==> config.mk <==
export PLATFORM = ihp-sg13g2
export DESIGN_NAME = instr_prefetch_queue_flat
export DESIGN_NICKNAME = d
export VERILOG_FILES = /design/src/rtl/instr_pkg.sv /design/src/rtl/instr_prefetch_queue_if.sv /design/src/rtl/instr_queue_mem.sv /design/src/rtl/instr_prefetch_queue.sv /design/src/flat_wrapper.sv
export SDC_FILE = /design/constraint.sdc
export NUM_CORES = 1
export LEC_CHECK = 0
export BUFFER_PORTS_ARGS = -buffer_cell sg13g2_buf_2
export CORE_MARGIN = 20
export CORE_UTILIZATION = 52
export CTS_BUF_LIST = sg13g2_buf_16
export DETAILED_ROUTE_END_ITERATION = 8
export GPL_TIMING_DRIVEN = 0
export HOLD_SLACK_MARGIN = 0.08
export PLACE_DENSITY_LB_ADDON = 0.1
export SLEW_MARGIN = 20
export SYNTH_ARGS = -nofsm -noshare
export SYNTH_HDL_FRONTEND = slang
export SYNTH_HIERARCHICAL = 1
export SYNTH_SLANG_ARGS = --single-unit
==> constraint.sdc <==
create_clock -name clk -period 1.25 [get_ports clk]
set_input_delay 0 -clock clk [delete_from_list [all_inputs] [get_ports clk]]
set_output_delay 0 -clock clk [all_outputs]
set_load 0.02 [all_outputs]
==> src/rtl/instr_pkg.sv <==
// Shared constants and helpers for the instruction prefetch queue slice.
package instr_pkg;

    localparam int DEFAULT_WORD_SIZE = 8;
    localparam int DEFAULT_DEPTH     = 4;

    // Opcode that a bubble is expected to look like downstream
    localparam logic [7:0] NOP_OPCODE = 8'h00;

    // Occupancy counter width: must be able to represent 0..depth inclusive
    function automatic int cnt_width(input int depth);
        return $clog2(depth + 1);
    endfunction

endpackage

==> src/rtl/instr_prefetch_queue_if.sv <==
// Fetch/control-side bundle of the prefetch queue: handshake in, IR and status out.
import instr_pkg::*;

interface instr_prefetch_queue_if #(
    parameter int WORD_SIZE = DEFAULT_WORD_SIZE,
    parameter int DEPTH     = DEFAULT_DEPTH
);
    localparam int CNT_W = cnt_width(DEPTH);

    logic                 flush;
    logic                 in_valid;
    logic [WORD_SIZE-1:0] in_data;
    logic                 in_ready;
    logic                 ir_load;
    logic [WORD_SIZE-1:0] ir_out;
    logic                 ir_valid;
    logic [CNT_W-1:0]     count;
    logic                 empty;
    logic                 full;

    // Fetch unit and control unit side
    modport master (
        output flush, in_valid, in_data, ir_load,
        input  in_ready, ir_out, ir_valid, count, empty, full
    );

    // Queue side
    modport slave (
        input  flush, in_valid, in_data, ir_load,
        output in_ready, ir_out, ir_valid, count, empty, full
    );

endinterface

==> src/rtl/instr_queue_mem.sv <==
// Storage for queued instruction words: one write port, one asynchronous read port, no reset.
import instr_pkg::*;

module instr_queue_mem #(
    parameter int WORD_SIZE = DEFAULT_WORD_SIZE,
    parameter int DEPTH     = DEFAULT_DEPTH,
    parameter int PTR_W     = $clog2(DEPTH)
) (
    input  logic                 clk,
    input  logic                 we,
    input  logic [PTR_W-1:0]     waddr,
    input  logic [WORD_SIZE-1:0] wdata,
    input  logic [PTR_W-1:0]     raddr,
    output logic [WORD_SIZE-1:0] rdata
);

    logic [WORD_SIZE-1:0] mem [DEPTH];

    // Capture the incoming word into the addressed slot on an accepted write
    always_ff @(posedge clk) begin
        if (we) begin
            mem[waddr] <= wdata;
        end
    end

    assign rdata = mem[raddr];

endmodule

==> src/rtl/instr_prefetch_queue.sv <==
// Circular prefetch queue feeding an instruction register, with flush and occupancy status.
import instr_pkg::*;

module instr_prefetch_queue #(
    parameter int WORD_SIZE = DEFAULT_WORD_SIZE,
    parameter int DEPTH     = DEFAULT_DEPTH
) (
    input logic                    clk,
    input logic                    rst,
    instr_prefetch_queue_if.slave  bus
);

    localparam int PTR_W = $clog2(DEPTH);
    localparam int CNT_W = cnt_width(DEPTH);

    logic [PTR_W-1:0]     wr_ptr;
    logic [PTR_W-1:0]     rd_ptr;
    logic [CNT_W-1:0]     count_q;
    logic [WORD_SIZE-1:0] ir_q;
    logic                 ir_valid_q;
    logic [WORD_SIZE-1:0] rd_data;
    logic                 empty_w;
    logic                 full_w;
    logic                 wr_en;
    logic                 rd_en;

    // Status comes from the counter alone, so pointer equality never needs disambiguating
    assign empty_w = (count_q == '0);
    assign full_w  = (count_q == CNT_W'(DEPTH));

    // Flush wins over both ports; a read needs a queued word, never the one being written
    assign bus.in_ready = !full_w && !bus.flush;
    assign wr_en        = bus.in_valid && bus.in_ready;
    assign rd_en        = bus.ir_load && !empty_w && !bus.flush;

    assign bus.empty    = empty_w;
    assign bus.full     = full_w;
    assign bus.count    = count_q;
    assign bus.ir_out   = ir_q;
    assign bus.ir_valid = ir_valid_q;

    instr_queue_mem #(
        .WORD_SIZE (WORD_SIZE),
        .DEPTH     (DEPTH),
        .PTR_W     (PTR_W)
    ) u_mem (
        .clk   (clk),
        .we    (wr_en),
        .waddr (wr_ptr),
        .wdata (bus.in_data),
        .raddr (rd_ptr),
        .rdata (rd_data)
    );

    // Pointers, occupancy and instruction register; flush discards the queue but keeps the IR word
    always_ff @(posedge clk or negedge rst) begin
        if (!rst) begin
            wr_ptr     <= '0;
            rd_ptr     <= '0;
            count_q    <= '0;
            ir_q       <= '0;
            ir_valid_q <= 1'b0;
        end else if (bus.flush) begin
            wr_ptr     <= '0;
            rd_ptr     <= '0;
            count_q    <= '0;
            ir_valid_q <= 1'b0;
        end else begin
            if (wr_en) begin
                wr_ptr <= wr_ptr + 1'b1;
            end
            if (rd_en) begin
                rd_ptr     <= rd_ptr + 1'b1;
                ir_q       <= rd_data;
                ir_valid_q <= 1'b1;
            end else if (bus.ir_load) begin
                ir_valid_q <= 1'b0;
            end
            case ({wr_en, rd_en})
                2'b10:   count_q <= count_q + 1'b1;
                2'b01:   count_q <= count_q - 1'b1;
                default: count_q <= count_q;
            endcase
        end
    end

endmodule

==> src/flat_wrapper.sv <==
// flat-port wrapper written by rule: the top's interface ports become plain ports
module instr_prefetch_queue_flat 
#(
    parameter int WORD_SIZE = DEFAULT_WORD_SIZE,
    parameter int DEPTH     = DEFAULT_DEPTH
)
  (clk, rst, bus_flush, bus_in_valid, bus_in_data, bus_ir_load, bus_in_ready, bus_ir_out, bus_ir_valid, bus_count, bus_empty, bus_full);
  instr_prefetch_queue_if #(.WORD_SIZE(WORD_SIZE), .DEPTH(DEPTH)) bus_i ();
  input logic clk;
  input logic rst;
  input wire logic [$bits(bus_i.flush)-1:0] bus_flush;
  input wire logic [$bits(bus_i.in_valid)-1:0] bus_in_valid;
  input wire logic [$bits(bus_i.in_data)-1:0] bus_in_data;
  input wire logic [$bits(bus_i.ir_load)-1:0] bus_ir_load;
  output wire logic [$bits(bus_i.in_ready)-1:0] bus_in_ready;
  output wire logic [$bits(bus_i.ir_out)-1:0] bus_ir_out;
  output wire logic [$bits(bus_i.ir_valid)-1:0] bus_ir_valid;
  output wire logic [$bits(bus_i.count)-1:0] bus_count;
  output wire logic [$bits(bus_i.empty)-1:0] bus_empty;
  output wire logic [$bits(bus_i.full)-1:0] bus_full;
  assign bus_i.flush = bus_flush;
  assign bus_i.in_valid = bus_in_valid;
  assign bus_i.in_data = bus_in_data;
  assign bus_i.ir_load = bus_ir_load;
  assign bus_in_ready = bus_i.in_ready;
  assign bus_ir_out = bus_i.ir_out;
  assign bus_ir_valid = bus_i.ir_valid;
  assign bus_count = bus_i.count;
  assign bus_empty = bus_i.empty;
  assign bus_full = bus_i.full;
  instr_prefetch_queue #(.WORD_SIZE(WORD_SIZE), .DEPTH(DEPTH)) u_core (.clk(clk), .rst(rst), .bus(bus_i));
endmodule
* Word level (Yosys, flattened, before mapping) *
Memories as Yosys holds them, arrays and structs flattened. A register that Yosys moved wholly into a read port is not among the register bits.
Index checks and enable logic that the tools add are counted.
Widths: inputs -> output; s select.

operators by class
  add/sub/neg operators = 4
  eq/ne operators = 3
  multiplexer cells = 11
  bitwise gates (word level) = 1
  reductions and logical operators = 14

operators with widths
  operator             number
  $mux 2               4
  $pmux 3 s2           1
  $reduce_bool 3->1    2
  $mux 1               5
  $add 2x1->2 const B  2
  $logic_and 1x1->1    4
  $logic_not 1->1      4
  $reduce_bool 2->1    2
  $add 3x1->3 const B  1
  $eq 3x3->1 const B   1
  $logic_not 3->1      1
  $mux 3               1
  $sub 3x1->3 const B  1
  $eq 2x1->1 const B   1
  $eq 2x2->1 const B   1
  $reduce_and 2->1     1
  $not 1->1            1

word-level totals
  register bits = 8
  memory bits (writable) = 32
  input port bits = 13
  output and inout bits = 15
  logic and storage cells = 38
  memories kept = 1

memories
  name              words  bits a word  read ports  clocked after memory_dff  write ports  line                   text
  u_core.u_mem.mem  4      8            1           1                         1            instr_queue_mem.sv:17  logic [WORD_SIZE-1:0] mem [DEPTH];

* Longest topological paths before layout *
Gate-level depths: netlist (run 1).

  depth in word-level cells = 7
  mapped depth = 7
  mapped depth without buffers = 6

* Hierarchy *
Netlist (run 1), hierarchy kept.

modules (own cells, without submodules)
  module                times used  cells each  area an instance (um^2)  sequential area each (um^2)
  instr_queue_mem       1           83          2561.9                   1567.6
  instr_prefetch_queue  1           79          1525.9                   783.8

* Worst setup path before layout (run 1) *
OpenSTA, ideal clock, no wires.

  kind = reg2reg
  from = register u_core.count_q[1] (netlist: u_core/bus.count[1])
  to = memory u_core/u_mem/mem[0][0] in the netlist's numbering
  library setup time = 0.122 ns
  data arrival time = 1.209 ns
  data required time = 1.128 ns
  slack = -0.081 ns
  stages on the path, launching flop included = 8
  path buffers = 1
  period minus slack after synthesis = 1.331 ns
  cells stage by stage = dfrbpq_1 > buf_8 > nor2_1 > a21oi_1 > nor2b_1 > inv_4 > nor3_2 > mux2_1

on the way
  cells in the longest elaborated chain, start to end = 6

ends and longest elaborated chain
  what                          line                        text
  start: declaration            instr_prefetch_queue.sv:18  logic [CNT_W-1:0] count_q;
  start signal: assignment      instr_prefetch_queue.sv:80  2'b10: count_q <= count_q + 1'b1;
  start signal: assignment      instr_prefetch_queue.sv:81  2'b01: count_q <= count_q - 1'b1;
  start signal: assignment      instr_prefetch_queue.sv:82  default: count_q <= count_q;
  $eq 3x3->1                    instr_prefetch_queue.sv:29  assign full_w = (count_q == CNT_W'(DEPTH));
  $logic_not 1->1               instr_prefetch_queue.sv:32  assign bus.in_ready = !full_w && !bus.flush;
  $logic_and 1x1->1             instr_prefetch_queue.sv:32
  $logic_and 1x1->1             instr_prefetch_queue.sv:33  assign wr_en = bus.in_valid && bus.in_ready;
  net u_core.wr_en              instr_prefetch_queue.sv:24  logic wr_en;
  $mux 1                        instr_queue_mem.sv:21       if (we) begin
  $mux 1 (implied by the code)  instr_queue_mem.sv:22       mem[waddr] <= wdata;
  end: declaration              instr_queue_mem.sv:17

The timed path passes the listed nets, and every way through them passes these cells.

* Worst setup path in the final report (run 1) *
  from = register u_core.count_q[2] (netlist: u_core/bus.count[2])
  to = register u_core.wr_ptr[0]

on the way
  cells in the longest elaborated chain, start to end = 5

ends and longest elaborated chain
  what                                line                        text
  $eq 3x3->1                          instr_prefetch_queue.sv:29
  $logic_not 1->1                     instr_prefetch_queue.sv:32
  $logic_and 1x1->1                   instr_prefetch_queue.sv:32
  $logic_and 1x1->1                   instr_prefetch_queue.sv:33
  $reduce_bool 2->1 (no source line)  -
  end signal: assignment              instr_prefetch_queue.sv:70  wr_ptr <= wr_ptr + 1'b1;
  end: declaration                    instr_prefetch_queue.sv:16  logic [PTR_W-1:0] wr_ptr;

Every way passes these cells.
A chain may end at the register's enable or synchronous reset.

==> results of run 1 <==
## cell type report
type	count	area, µm²	area share
Buffer	7	78.0	0.0145
Clock buffer	9	408	0.0759
Clock inverter	6	32.7	0.00607
Inverter	5	34.5	0.00641
Multi-Input combinational cell	99	1590	0.295
Sequential cell	48	2360	0.438
Tie cell	32	232	0.0432
Timing Repair Buffer	56	650	0.121
## cell usage in the layout (no fill, tap or decap)
| cell | Yosys | layout |
|---|---|---|
| sg13g2_dlygate4sd3_1 | 0 | 8 |
| sg13g2_nor3_2 | 4 | 4 |
| sg13g2_a21oi_1 | 6 | 5 |
| sg13g2_buf_8 | 3 | 6 |
| sg13g2_o21ai_1 | 4 | 4 |
| sg13g2_buf_4 | 0 | 1 |
| sg13g2_dfrbpq_1 | 48 | 45 |
| sg13g2_nand3b_1 | 3 | 3 |
| sg13g2_inv_4 | 1 | 1 |
| sg13g2_dfrbpq_2 | 0 | 3 |
| sg13g2_nor2_1 | 5 | 4 |
| sg13g2_buf_2 | 2 | 30 |
| sg13g2_or3_2 | 1 | 1 |
| sg13g2_nand2_1 | 3 | 3 |
| sg13g2_xor2_1 | 1 | 1 |
| sg13g2_a22oi_1 | 1 | 1 |
| sg13g2_a21o_1 | 2 | 2 |
| sg13g2_nand2b_1 | 4 | 4 |
| sg13g2_nor2_2 | 0 | 1 |
| sg13g2_nor2b_1 | 6 | 5 |
| sg13g2_mux4_1 | 8 | 8 |
| sg13g2_buf_16 | 0 | 10 |
| sg13g2_or2_1 | 1 | 1 |
| sg13g2_tiehi | 1 | 32 |
| sg13g2_a221oi_1 | 2 | 2 |
| sg13g2_inv_2 | 1 | 1 |
| sg13g2_nor2b_2 | 0 | 1 |
| sg13g2_buf_1 | 4 | 17 |
| sg13g2_inv_1 | 3 | 9 |
| sg13g2_mux2_1 | 43 | 43 |
| sg13g2_a21oi_2 | 0 | 1 |
| sg13g2_and2_1 | 2 | 2 |
| sg13g2_nand3_1 | 3 | 3 |
## metal layers
| metal | vias up | part of all wire |
|---|---|---|
| Metal5 | - | 0.0011 |
| Metal4 | 4 | 0.023 |
| Metal3 | 49 | 0.40 |
| Metal2 | 699 | 0.57 |
| Metal1 | 799 | - |
## path summary, 6_finish.rpt
kind | endpoint | cells past startpoint | startpoint | slack [ps]
worst max-delay path | u_core/wr_ptr[0] | 11 | u_core/bus.count[2] | 40
min in group asynchronous | u_core/rd_ptr[0] | 2 | rst | 290
worst min register to register | u_core/bus.ir_out[4] | 1 | u_core/bus.ir_out[4] | 310
worst max register to register | u_core/wr_ptr[0] | 11 | u_core/bus.count[2] | 40
worst min-delay path | u_core/bus.ir_valid | 3 | bus_flush | 100
max in group asynchronous | u_core/bus.count[1] | 2 | rst | 920
## kinds of logic after synthesis
logic type | count (synthesis) | share of synthesized area
buffers and inverters | 14 | 0.0373
multiplexers | 51 | 0.265
other | 1 | 0.00178
AO/OA/AOI/OAI | 15 | 0.0382
flip-flops | 48 | 0.575
XOR/XNOR | 1 | 0.00355
AND/OR/NAND/NOR | 32 | 0.0786
## timing repair
item | 4_1_cts | 5_1_grt
endpoints found under the setup margin | 40 | 32
resized for setup | 7 | 8
setup buffers | 4 | 10
gates cloned | 0 | 0
hold buffers | 8 | 0
pin swaps | 3 | 3
endpoints found under the hold margin | 32 | 0
## worst max-delay path, stage by stage (launching register included)
cell             delay [ps]
sg13g2_dfrbpq_2         190
sg13g2_buf_8             80
sg13g2_buf_8             80
sg13g2_a21oi_2           90
sg13g2_buf_1             90
sg13g2_buf_1             70
sg13g2_buf_1             60
sg13g2_buf_1             70
sg13g2_buf_1             70
sg13g2_buf_1             70
sg13g2_buf_1             70
sg13g2_mux2_1           150
## state kept, by name, summed over array words and instances, names as in the netlist
register and flops:
u_core/bus.count 3, u_core/bus.ir_out 8, u_core/bus.ir_valid 1, u_core/rd_ptr 2
u_core/u_mem/mem 32, u_core/wr_ptr 2
## per-stage QoR
| step | area (µm²) | hold slack [ps] | utilization | setup WS (ps) | std cells |
|---|---|---|---|---|---|
| floorplan | 4320 | 97.0 | - | 17.2 | 193 |
| global placement | 4570 | 214 | 0.622 | -154 | 220 |
| detailed placement | 4620 | 217 | 0.628 | -364 | 227 |
| CTS | 5290 | 93.6 | 0.721 | 1.26 | 254 |
| global route | 5380 | 114 | 0.733 | -36.3 | 262 |
| finish | 5380 | 99.4 | 0.733 | 40.4 | 262 |
## power breakdown
group,switching [mW],internal (mW)
Sequential,0.142,2.63
Clock,0.464,1.06
Combinational,0.269,0.400
Total,0.875,4.09
==> reports/qor.csv, run 1 <==
metric,value,unit
result_of_the_run,"finished, final reports clean",
grt_antenna_before_repair,0,
fin_worst_skew,1.97,ps
finalNetCount,271,
power_density,923,mW/mm²
maxSlewHeadroom,0.887,
netlist.top_cell.by_area,sg13g2_dfrbpq_1,
vias,1551,
cts-root-buf,sg13g2_buf_16,
crit_path_start_kind,flip-flop,
clk_slew_on_worst_s_h_paths,20,ps
fp.dieArea,0.0166,mm²
ioPinCount,28,
synthesis.area_per_instance,25.2,µm²
grt_first_pass_wirelength,11000,µm
timing_max_transition_violations_final,0,
route.detailed.wl_per_inst,27.7,µm
hold_class,in -> reg,
synth_sequential_area_ratio,0.575,
worst_setup_path_end_kind,flip-flop,
metal3WireLength,2910,µm
fraction_of_the_cycle_the_final_worst_path_needs,0.968,
grt_max_degree,9,
detail_route.iter0.violations,97,
peakVddDrop,9540,µV
max_buffers_root_to_sink,2,
grt_busiest_layer,Metal2,
cts-buffers-inserted,9,
synthFlopType,sg13g2_dfrbpq_1,
netlist.area_leader.share,0.575,
floorplan.die.height,129,µm
design_power_total,4.96,mW
route.detailed.vias_per_inst,5.92,
post-synth-top-count-cell,sg13g2_dfrbpq_1,
wl_metal2,4170,µm
buffer_ports.inserted,27,
global_route.usage.metal4,0,
synth_common_cells,"sg13g2_dfrbpq_1 (48), sg13g2_mux2_1 (43), sg13g2_mux4_1 (8), sg13g2_a21oi_1 (6), sg13g2_nor2b_1 (6)",
cts_htree_levels,3,
initial_utilization,0.557,
finalSetupViolations,0,
drive_above_1_share,0.229,
warnings_synthesis,5,
grt_overflow_total,0,
clock_tree_from_tritoncts,built,
p_leak,166,nW
globalRouteTotalUtil,0.0618,
report.final.hold_viol_count,0,
fin_crit,1210,ps
critical_path_class,reg -> reg,
ys_seq_elements,48,
placementRows,22,
crit_path_max_fanout,8,
routabilityCongestion,0.475,
worst_skew_pair.late_latency,160,ps
route.metal4.wl,165,µm
hpwl,5020,µm
die_width,129,µm
timing.fmax,827,MHz
synthesis.instances,162,
setup_tns,0,ps
yosys-top-cells-area,"sg13g2_dfrbpq_1 (58%), sg13g2_mux2_1 (19%), sg13g2_mux4_1 (7.5%)",
ant_nets,0,
tapCellCount,0,
antenna_cells_inserted,0,
firstDrtPassIters,4,
first_global_vias,1619,
clock_sinks,48,
fillers,314,
synthToLayoutAreaGrowth,31.6,%
timing.max_cap.violations,0,
synth_cell_type_count,26,
global_route.usage.metal2,0.164,
worst_slew_pin_slew,282,ps
drt_wl_total,7260,µm
cp_data_required_time,1290,ps
coreArea,0.00734,mm²
post_synthesis_instance_area,0.00409,mm²
cp_data_arrival_time,1250,ps
fanout_violations,0,
globalRoutemetal3Util,0.0921,
drc,0,
Note: power is estimated with default switching activity, not from simulation.
==> inputs of run 2 (changes only) <==
Settings changed: CELL_PAD_IN_SITES_DETAIL_PLACEMENT set to 0, CELL_PAD_IN_SITES_GLOBAL_PLACEMENT set to 2, CORE_UTILIZATION 52 to 39.
==> reports/qor.csv, run 2 (synthesis results as in run 1) <==
metric,value,unit,change
ant_nets,0,,unchanged
p_leak,327,nW,+97%
finalNetCount,270,,-0.37%
detail_route.iter0.violations,23,,-76%
worst_setup_path_end_kind,flip-flop,,
critical-path-top-delay-family,buffers and inverters,,
placementRows,26,,+18%
grt_antenna_before_repair,0,,unchanged
dp.cells,227,,unchanged
timing.max_cap.violations,0,,unchanged
critPathBufInv,3,,-6
clock_tree_from_tritoncts,built,,
fin_crit,1190,ps,-20.9 ps
peakVddDrop,8370,µV,-12%
first_global_vias,1642,,+1.4%
max_buffers_root_to_sink,2,,unchanged
fillers,546,,+74%
power_density,921,mW/mm²,-0.18%
register_containing_the_most_flip_flops_in_the_final_layout,u_core/u_mem/mem,,
timing.fmax,841,MHz,+1.8%
vias,1449,,-6.6%
cp_data_arrival_time,1230,ps,-20 ps
initial_utilization,0.409,,-0.148
clock_sinks,48,,unchanged
worst_skew_pair.late_latency,160,ps,about the same
worst_slew_pin_slew,276,ps,-6.00 ps
postLayoutSetupSlackWorst,61.3,ps,+20.9 ps
crit_chain,"buf_16, nor2_2, a21oi_2, nor2b_2, buf_1, nand3_1, buf_2, mux2_1",,
hpwl,5130,µm,+2.1%
fp.dieArea,0.0203,mm²,+22%
crit_path_max_fanout,8,,unchanged
cts_htree_levels,3,,unchanged
coreArea,0.0100,mm²,+36%
route.detailed.vias_per_inst,5.53,,-6.6%
antenna_cells_inserted,0,,unchanged
cp_data_required_time,1290,ps,about the same
buffer_ports.inserted,27,,unchanged
finish.cell_count_without_fillers,262,,unchanged
cts-root-buf,sg13g2_buf_16,,
drt_wl_total,7120,µm,-2.0%
ioPinCount,28,,unchanged
route.detailed.wl_per_inst,27.2,µm,-2.0%
fraction_of_the_cycle_the_final_worst_path_needs,0.951,,-0.0167
hold_class,in -> reg,,
grt_overflow_total,0,,unchanged
fanout_violations,0,,unchanged
critical_path_class,reg -> reg,,
routabilityCongestion,0.477,,+0.36%
tapCellCount,0,,unchanged
layout.cells.most_common,sg13g2_dfrbpq_1,,
clk_slew_on_worst_s_h_paths,20,ps,about the same
finalCoreUtilization,0.538,,-0.194
result_of_the_run,"finished, final reports clean",,
cpPeakStageDelay,210,ps,+20 ps
globalRouteTotalUtil,0.0502,,-0.0115
grt_first_pass_wirelength,11000,µm,about the same
grt_max_degree,9,,unchanged
report.final.hold_viol_count,0,,unchanged
firstDrtPassIters,3,,-1
finalSetupViolations,0,,unchanged
maxSlewHeadroom,0.890,,+0.00239
largest_register_ff_count,32,,unchanged
die_width,142,µm,+11%
worst_hold_slack,121,ps,+21.3 ps
timing_max_transition_violations_final,0,,unchanged
fin_worst_skew,1.74,ps,-0.234 ps
drc,0,,unchanged
crit_path_start_kind,flip-flop,,
synthToLayoutAreaGrowth,31.7,%,about the same
dp_worst_setup_slack,-402,ps,-37.9 ps
cts-buffers-inserted,9,,unchanged
mostFrequentLayoutCells,"sg13g2_dfrbpq_1 (45), sg13g2_mux2_1 (43), sg13g2_buf_2 (33)",,
floorplan.die.height,142,µm,+11%
critPathSlowestCell,sg13g2_dfrbpq_2,,
drive_above_1_share,0.240,,+0.0115
[run 2: stage by stage]
step	setup TNS, ps	cell area, µm²	total power, mW
floorplan	0	4320	3.18
global placement	-3000	4570	3.38
detailed placement	-9380	4620	3.42
CTS	0	5340	5.01
global route	-8.92	5390	5.13
finish	0	5390	4.96
[run 2: layer usage]
layer,vias up,routed length (µm),share of wire,GRT usage
Metal1,793,-,-,-
Metal2,652,4160,0.58,0.131
Metal5,-,0,0,0
Metal4,0,10,0.0014,0
Metal3,4,2950,0.41,0.0762
[run 2: cell type report]
type | instances | area, µm² | share of cell area
Buffer | 6 | 63.5 | 0.0118
Timing Repair Buffer | 56 | 662 | 0.123
Clock inverter | 7 | 38.1 | 0.00708
Clock buffer | 9 | 408 | 0.0758
Inverter | 5 | 34.5 | 0.00640
Sequential cell | 48 | 2360 | 0.438
Multi-Input combinational cell | 99 | 1590 | 0.295
Tie cell | 32 | 232 | 0.0431
[run 2: final timing paths]
path,start,endpoint,slack (ps),depth (start not counted)
max in group asynchronous,rst,u_core/wr_ptr[0],240,4
hold reg to reg,u_core/bus.ir_out[0],u_core/bus.ir_out[0],310,1
min in group asynchronous,rst,u_core/rd_ptr[0],390,2
setup / recovery,u_core/bus.count[0],u_core/u_mem/mem[2][5],60,8
setup reg to reg,u_core/bus.count[0],u_core/u_mem/mem[2][5],60,8
hold / removal,bus_flush,u_core/bus.ir_valid,120,3
[run 2: what timing repair did]
| item | 4_1_cts | 5_1_grt |
|---|---|---|
| hold endpoints to repair | 33 | 0 |
| pin swaps | 4 | 2 |
| endpoints found under the setup margin | 40 | 29 |
| resized for setup | 8 | 8 |
| setup buffers | 10 | 3 |
| hold buffers | 9 | 0 |
[run 2: tightest hold or removal path: cells and delay by family]
family | cells | cell delay, ps
buffers and inverters | 2 | 200
AND/OR/NAND/NOR | 1 | 40
[run 2: where the power goes]
part | switching, mW | internal (mW) | total (mW)
Combinational | 0.258 | 0.397 | 0.655
Clock | 0.472 | 1.06 | 1.53
Sequential | 0.140 | 2.63 | 2.77
==> inputs of run 3 (changes only) <==
Settings changed: CORE_MARGIN 20 to not set.
==> reports/qor.csv, run 3 (synthesis results as in run 1) <==
metric,value,unit,change
report.final.hold_viol_count,0,,unchanged
hpwl,5240,µm,+2.2%
fin_worst_skew,5.11,ps,+3.37 ps
coreArea,0.0100,mm²,unchanged
cp_data_arrival_time,1220,ps,about the same
worst_setup_path_end_kind,flip-flop,,
grt_max_degree,9,,unchanged
maxSlewHeadroom,0.881,,-0.00898
grt_overflow_total,0,,unchanged
routabilityCongestion,0.465,,-2.5%
combPwrFrac,0.132,,about the same
fillers,516,,-5.5%
route.detailed.wl_per_inst,28.1,µm,+3.4%
metal3WireLength,3120,µm,+5.8%
critical_path_class,reg -> reg,,
register_containing_the_most_flip_flops_in_the_final_layout,u_core/u_mem/mem,,
route.detailed.vias_per_inst,5.64,,+1.9%
clk_slew_on_worst_s_h_paths,20,ps,about the same
route.metal4.wl,116,µm,+1100%
fin_crit,1180,ps,-12.7 ps
p_leak,337,nW,+3.0%
rsz_0062_raised_after_global_routing,no,,
power_density,934,mW/mm²,+1.5%
grt_first_pass_wirelength,11100,µm,+1.1%
cts-root-buf,sg13g2_buf_16,,
drc,0,,unchanged
top_signal_layer_used,Metal4,,
floorplan.die.height,137,µm,-3.5%
max_buffers_root_to_sink,2,,unchanged
dp.cells,227,,unchanged
buffer_ports.inserted,27,,unchanged
initial_utilization,0.409,,unchanged
postLayoutSetupSlackWorst,74.0,ps,+12.7 ps
largest_register_ff_count,32,,unchanged
crit_chain,"buf_8, buf_8, nor2_2, a21oi_2, nor2b_2, inv_4, nor3_2, buf_8, mux2_1",,
detailed_place.area,0.00462,mm²,unchanged
worst_skew_pair.late_latency,160,ps,about the same
cp_data_required_time,1290,ps,about the same
timing.max_cap.violations,0,,unchanged
detail_route.iter0.violations,85,,+270%
tapCellCount,0,,unchanged
firstDrtPassIters,4,,+1
clock_sinks,48,,unchanged
ioPinCount,28,,unchanged
clock_tree_from_tritoncts,built,,
fp.dieArea,0.0189,mm²,-6.9%
result_of_the_run,"finished, final reports clean",,
globalRouteTotalUtil,0.0546,,+0.00439
hold_class,in -> reg,,
crit_path_max_fanout,8,,unchanged
dp_worst_setup_slack,-442,ps,-40.4 ps
internal_power,4.08,mW,-0.13%
critPathSlowestCell,sg13g2_dfrbpq_2,,
drt_wl_total,7130,µm,+0.22%
finalSetupViolations,0,,unchanged
layout.cells.most_common,sg13g2_dfrbpq_1,,
synthToLayoutAreaGrowth,30.0,%,
mostFrequentLayoutCells,"sg13g2_dfrbpq_1 (46), sg13g2_mux2_1 (43), sg13g2_tiehi (32)",,
vias,1432,,-1.2%
power_switching_share,0.178,,+0.00221
fanout_violations,0,,unchanged
fraction_of_the_cycle_the_final_worst_path_needs,0.941,,-0.0102
placementRows,26,,unchanged
critPathMostFrequentCell,sg13g2_buf_8,,
power.clock.fraction,0.309,,about the same
setup_tns,0,ps,unchanged
power_frac_seq,0.559,,about the same
wl_metal2,3900,µm,-6.3%
power.switching,0.882,mW,+1.4%
first_global_vias,1578,,-3.9%
drive_above_1_share,0.240,,-0.000301
timing.fmax,850,MHz,+1.1%
layout.cell_area.non_filler,0.00531,mm²,-1.3%
finish.cell_count_without_fillers,254,,-3.1%
crit_path_start_kind,flip-flop,,
cpPeakStageDelay,190,ps,-20 ps
timing_max_transition_violations_final,0,,unchanged
ant_nets,0,,unchanged
antenna_cells_inserted,0,,unchanged
die_width,137,µm,-3.5%
cts_htree_levels,3,,unchanged
cts-buffers-inserted,9,,unchanged
grt_antenna_before_repair,0,,unchanged
worst_slew_pin_slew,299,ps,+22.5 ps
finalNetCount,263,,-2.6%
peakVddDrop,11800,µV,+42%
==> run 3: changes by cell type in the layout (fill, tap and decap cells not counted), sizes merged <==
| cell | previous run | this run |
|---|---|---|
| inv | 12 | 11 |
| dlygate4sd3 | 9 | 8 |
| buf | 62 | 56 |
==> run 3: worst paths after layout <==
path | depth (start not counted) | startpoint | endpoint | slack (ps)
worst max register to register | 9 | u_core/bus.count[1] | u_core/u_mem/mem[1][1] | 70
worst min register to register | 1 | u_core/bus.ir_out[1] | u_core/bus.ir_out[1] | 310
worst max-delay path | 9 | u_core/bus.count[1] | u_core/u_mem/mem[1][1] | 70
max in group asynchronous | 2 | rst | u_core/bus.ir_out[5] | 920
min in group asynchronous | 2 | rst | u_core/bus.count[1] | 300
worst min-delay path | 3 | bus_flush | u_core/wr_ptr[0] | 120
==> run 3: power by group through the flow <==
stage | Sequential [mW] | Clock [mW] | Combinational (mW)
after global placement | 2.77 | 0 | 0.614
after floorplan | 2.81 | 0 | 0.363
after detailed placement | 2.80 | 0 | 0.630
after CTS | 2.79 | 1.56 | 0.662
after global routing | 2.82 | 1.63 | 0.706
final | 2.78 | 1.54 | 0.653
==> run 3: through the flow <==
step,power [mW],hold WS [ps],util
after floorplan,3.18,97.0,-
after global placement,3.39,213,0.456
after detailed placement,3.43,220,0.462
after CTS,5.01,119,0.529
after global routing,5.15,132,0.531
final,4.97,125,0.531
==> run 3: layer usage <==
layer | global-route usage | vias up
Metal3 | 0.0860 | 23
Metal2 | 0.138 | 628
Metal5 | 0 | -
Metal4 | 0.000731 | 0
Metal1 | - | 781
==> run 3: worst max-delay path, delay by kind of cell (launching register included) <==
family	cells	cell delay, ps
mux	1	160
buf+inv	4	310
flops	1	190
simple gates	3	330
compound gates	1	80
==> run 3: final cells by class <==
type | instances | area, µm² | share of cell area
timing repair buffer | 46 | 537 | 0.101
inverter | 5 | 34.5 | 0.00649
tie | 32 | 232 | 0.0437
clock buffer | 9 | 408 | 0.0768
sequential | 48 | 2360 | 0.443
multi-input combinational | 99 | 1590 | 0.299
buffer | 9 | 125 | 0.0236
clock inverter | 6 | 32.7 | 0.00615
==> run 3: repair_timing <==
| item | 4_1_cts | 5_1_grt |
|---|---|---|
| endpoints found under the hold margin | 32 | 0 |
| setup buffers | 4 | 0 |
| resized for setup | 9 | 3 |
| gates cloned | 0 | 0 |
| endpoints found under the setup margin | 40 | 24 |
| pin swaps | 3 | 3 |
| hold buffers | 8 | 0 |
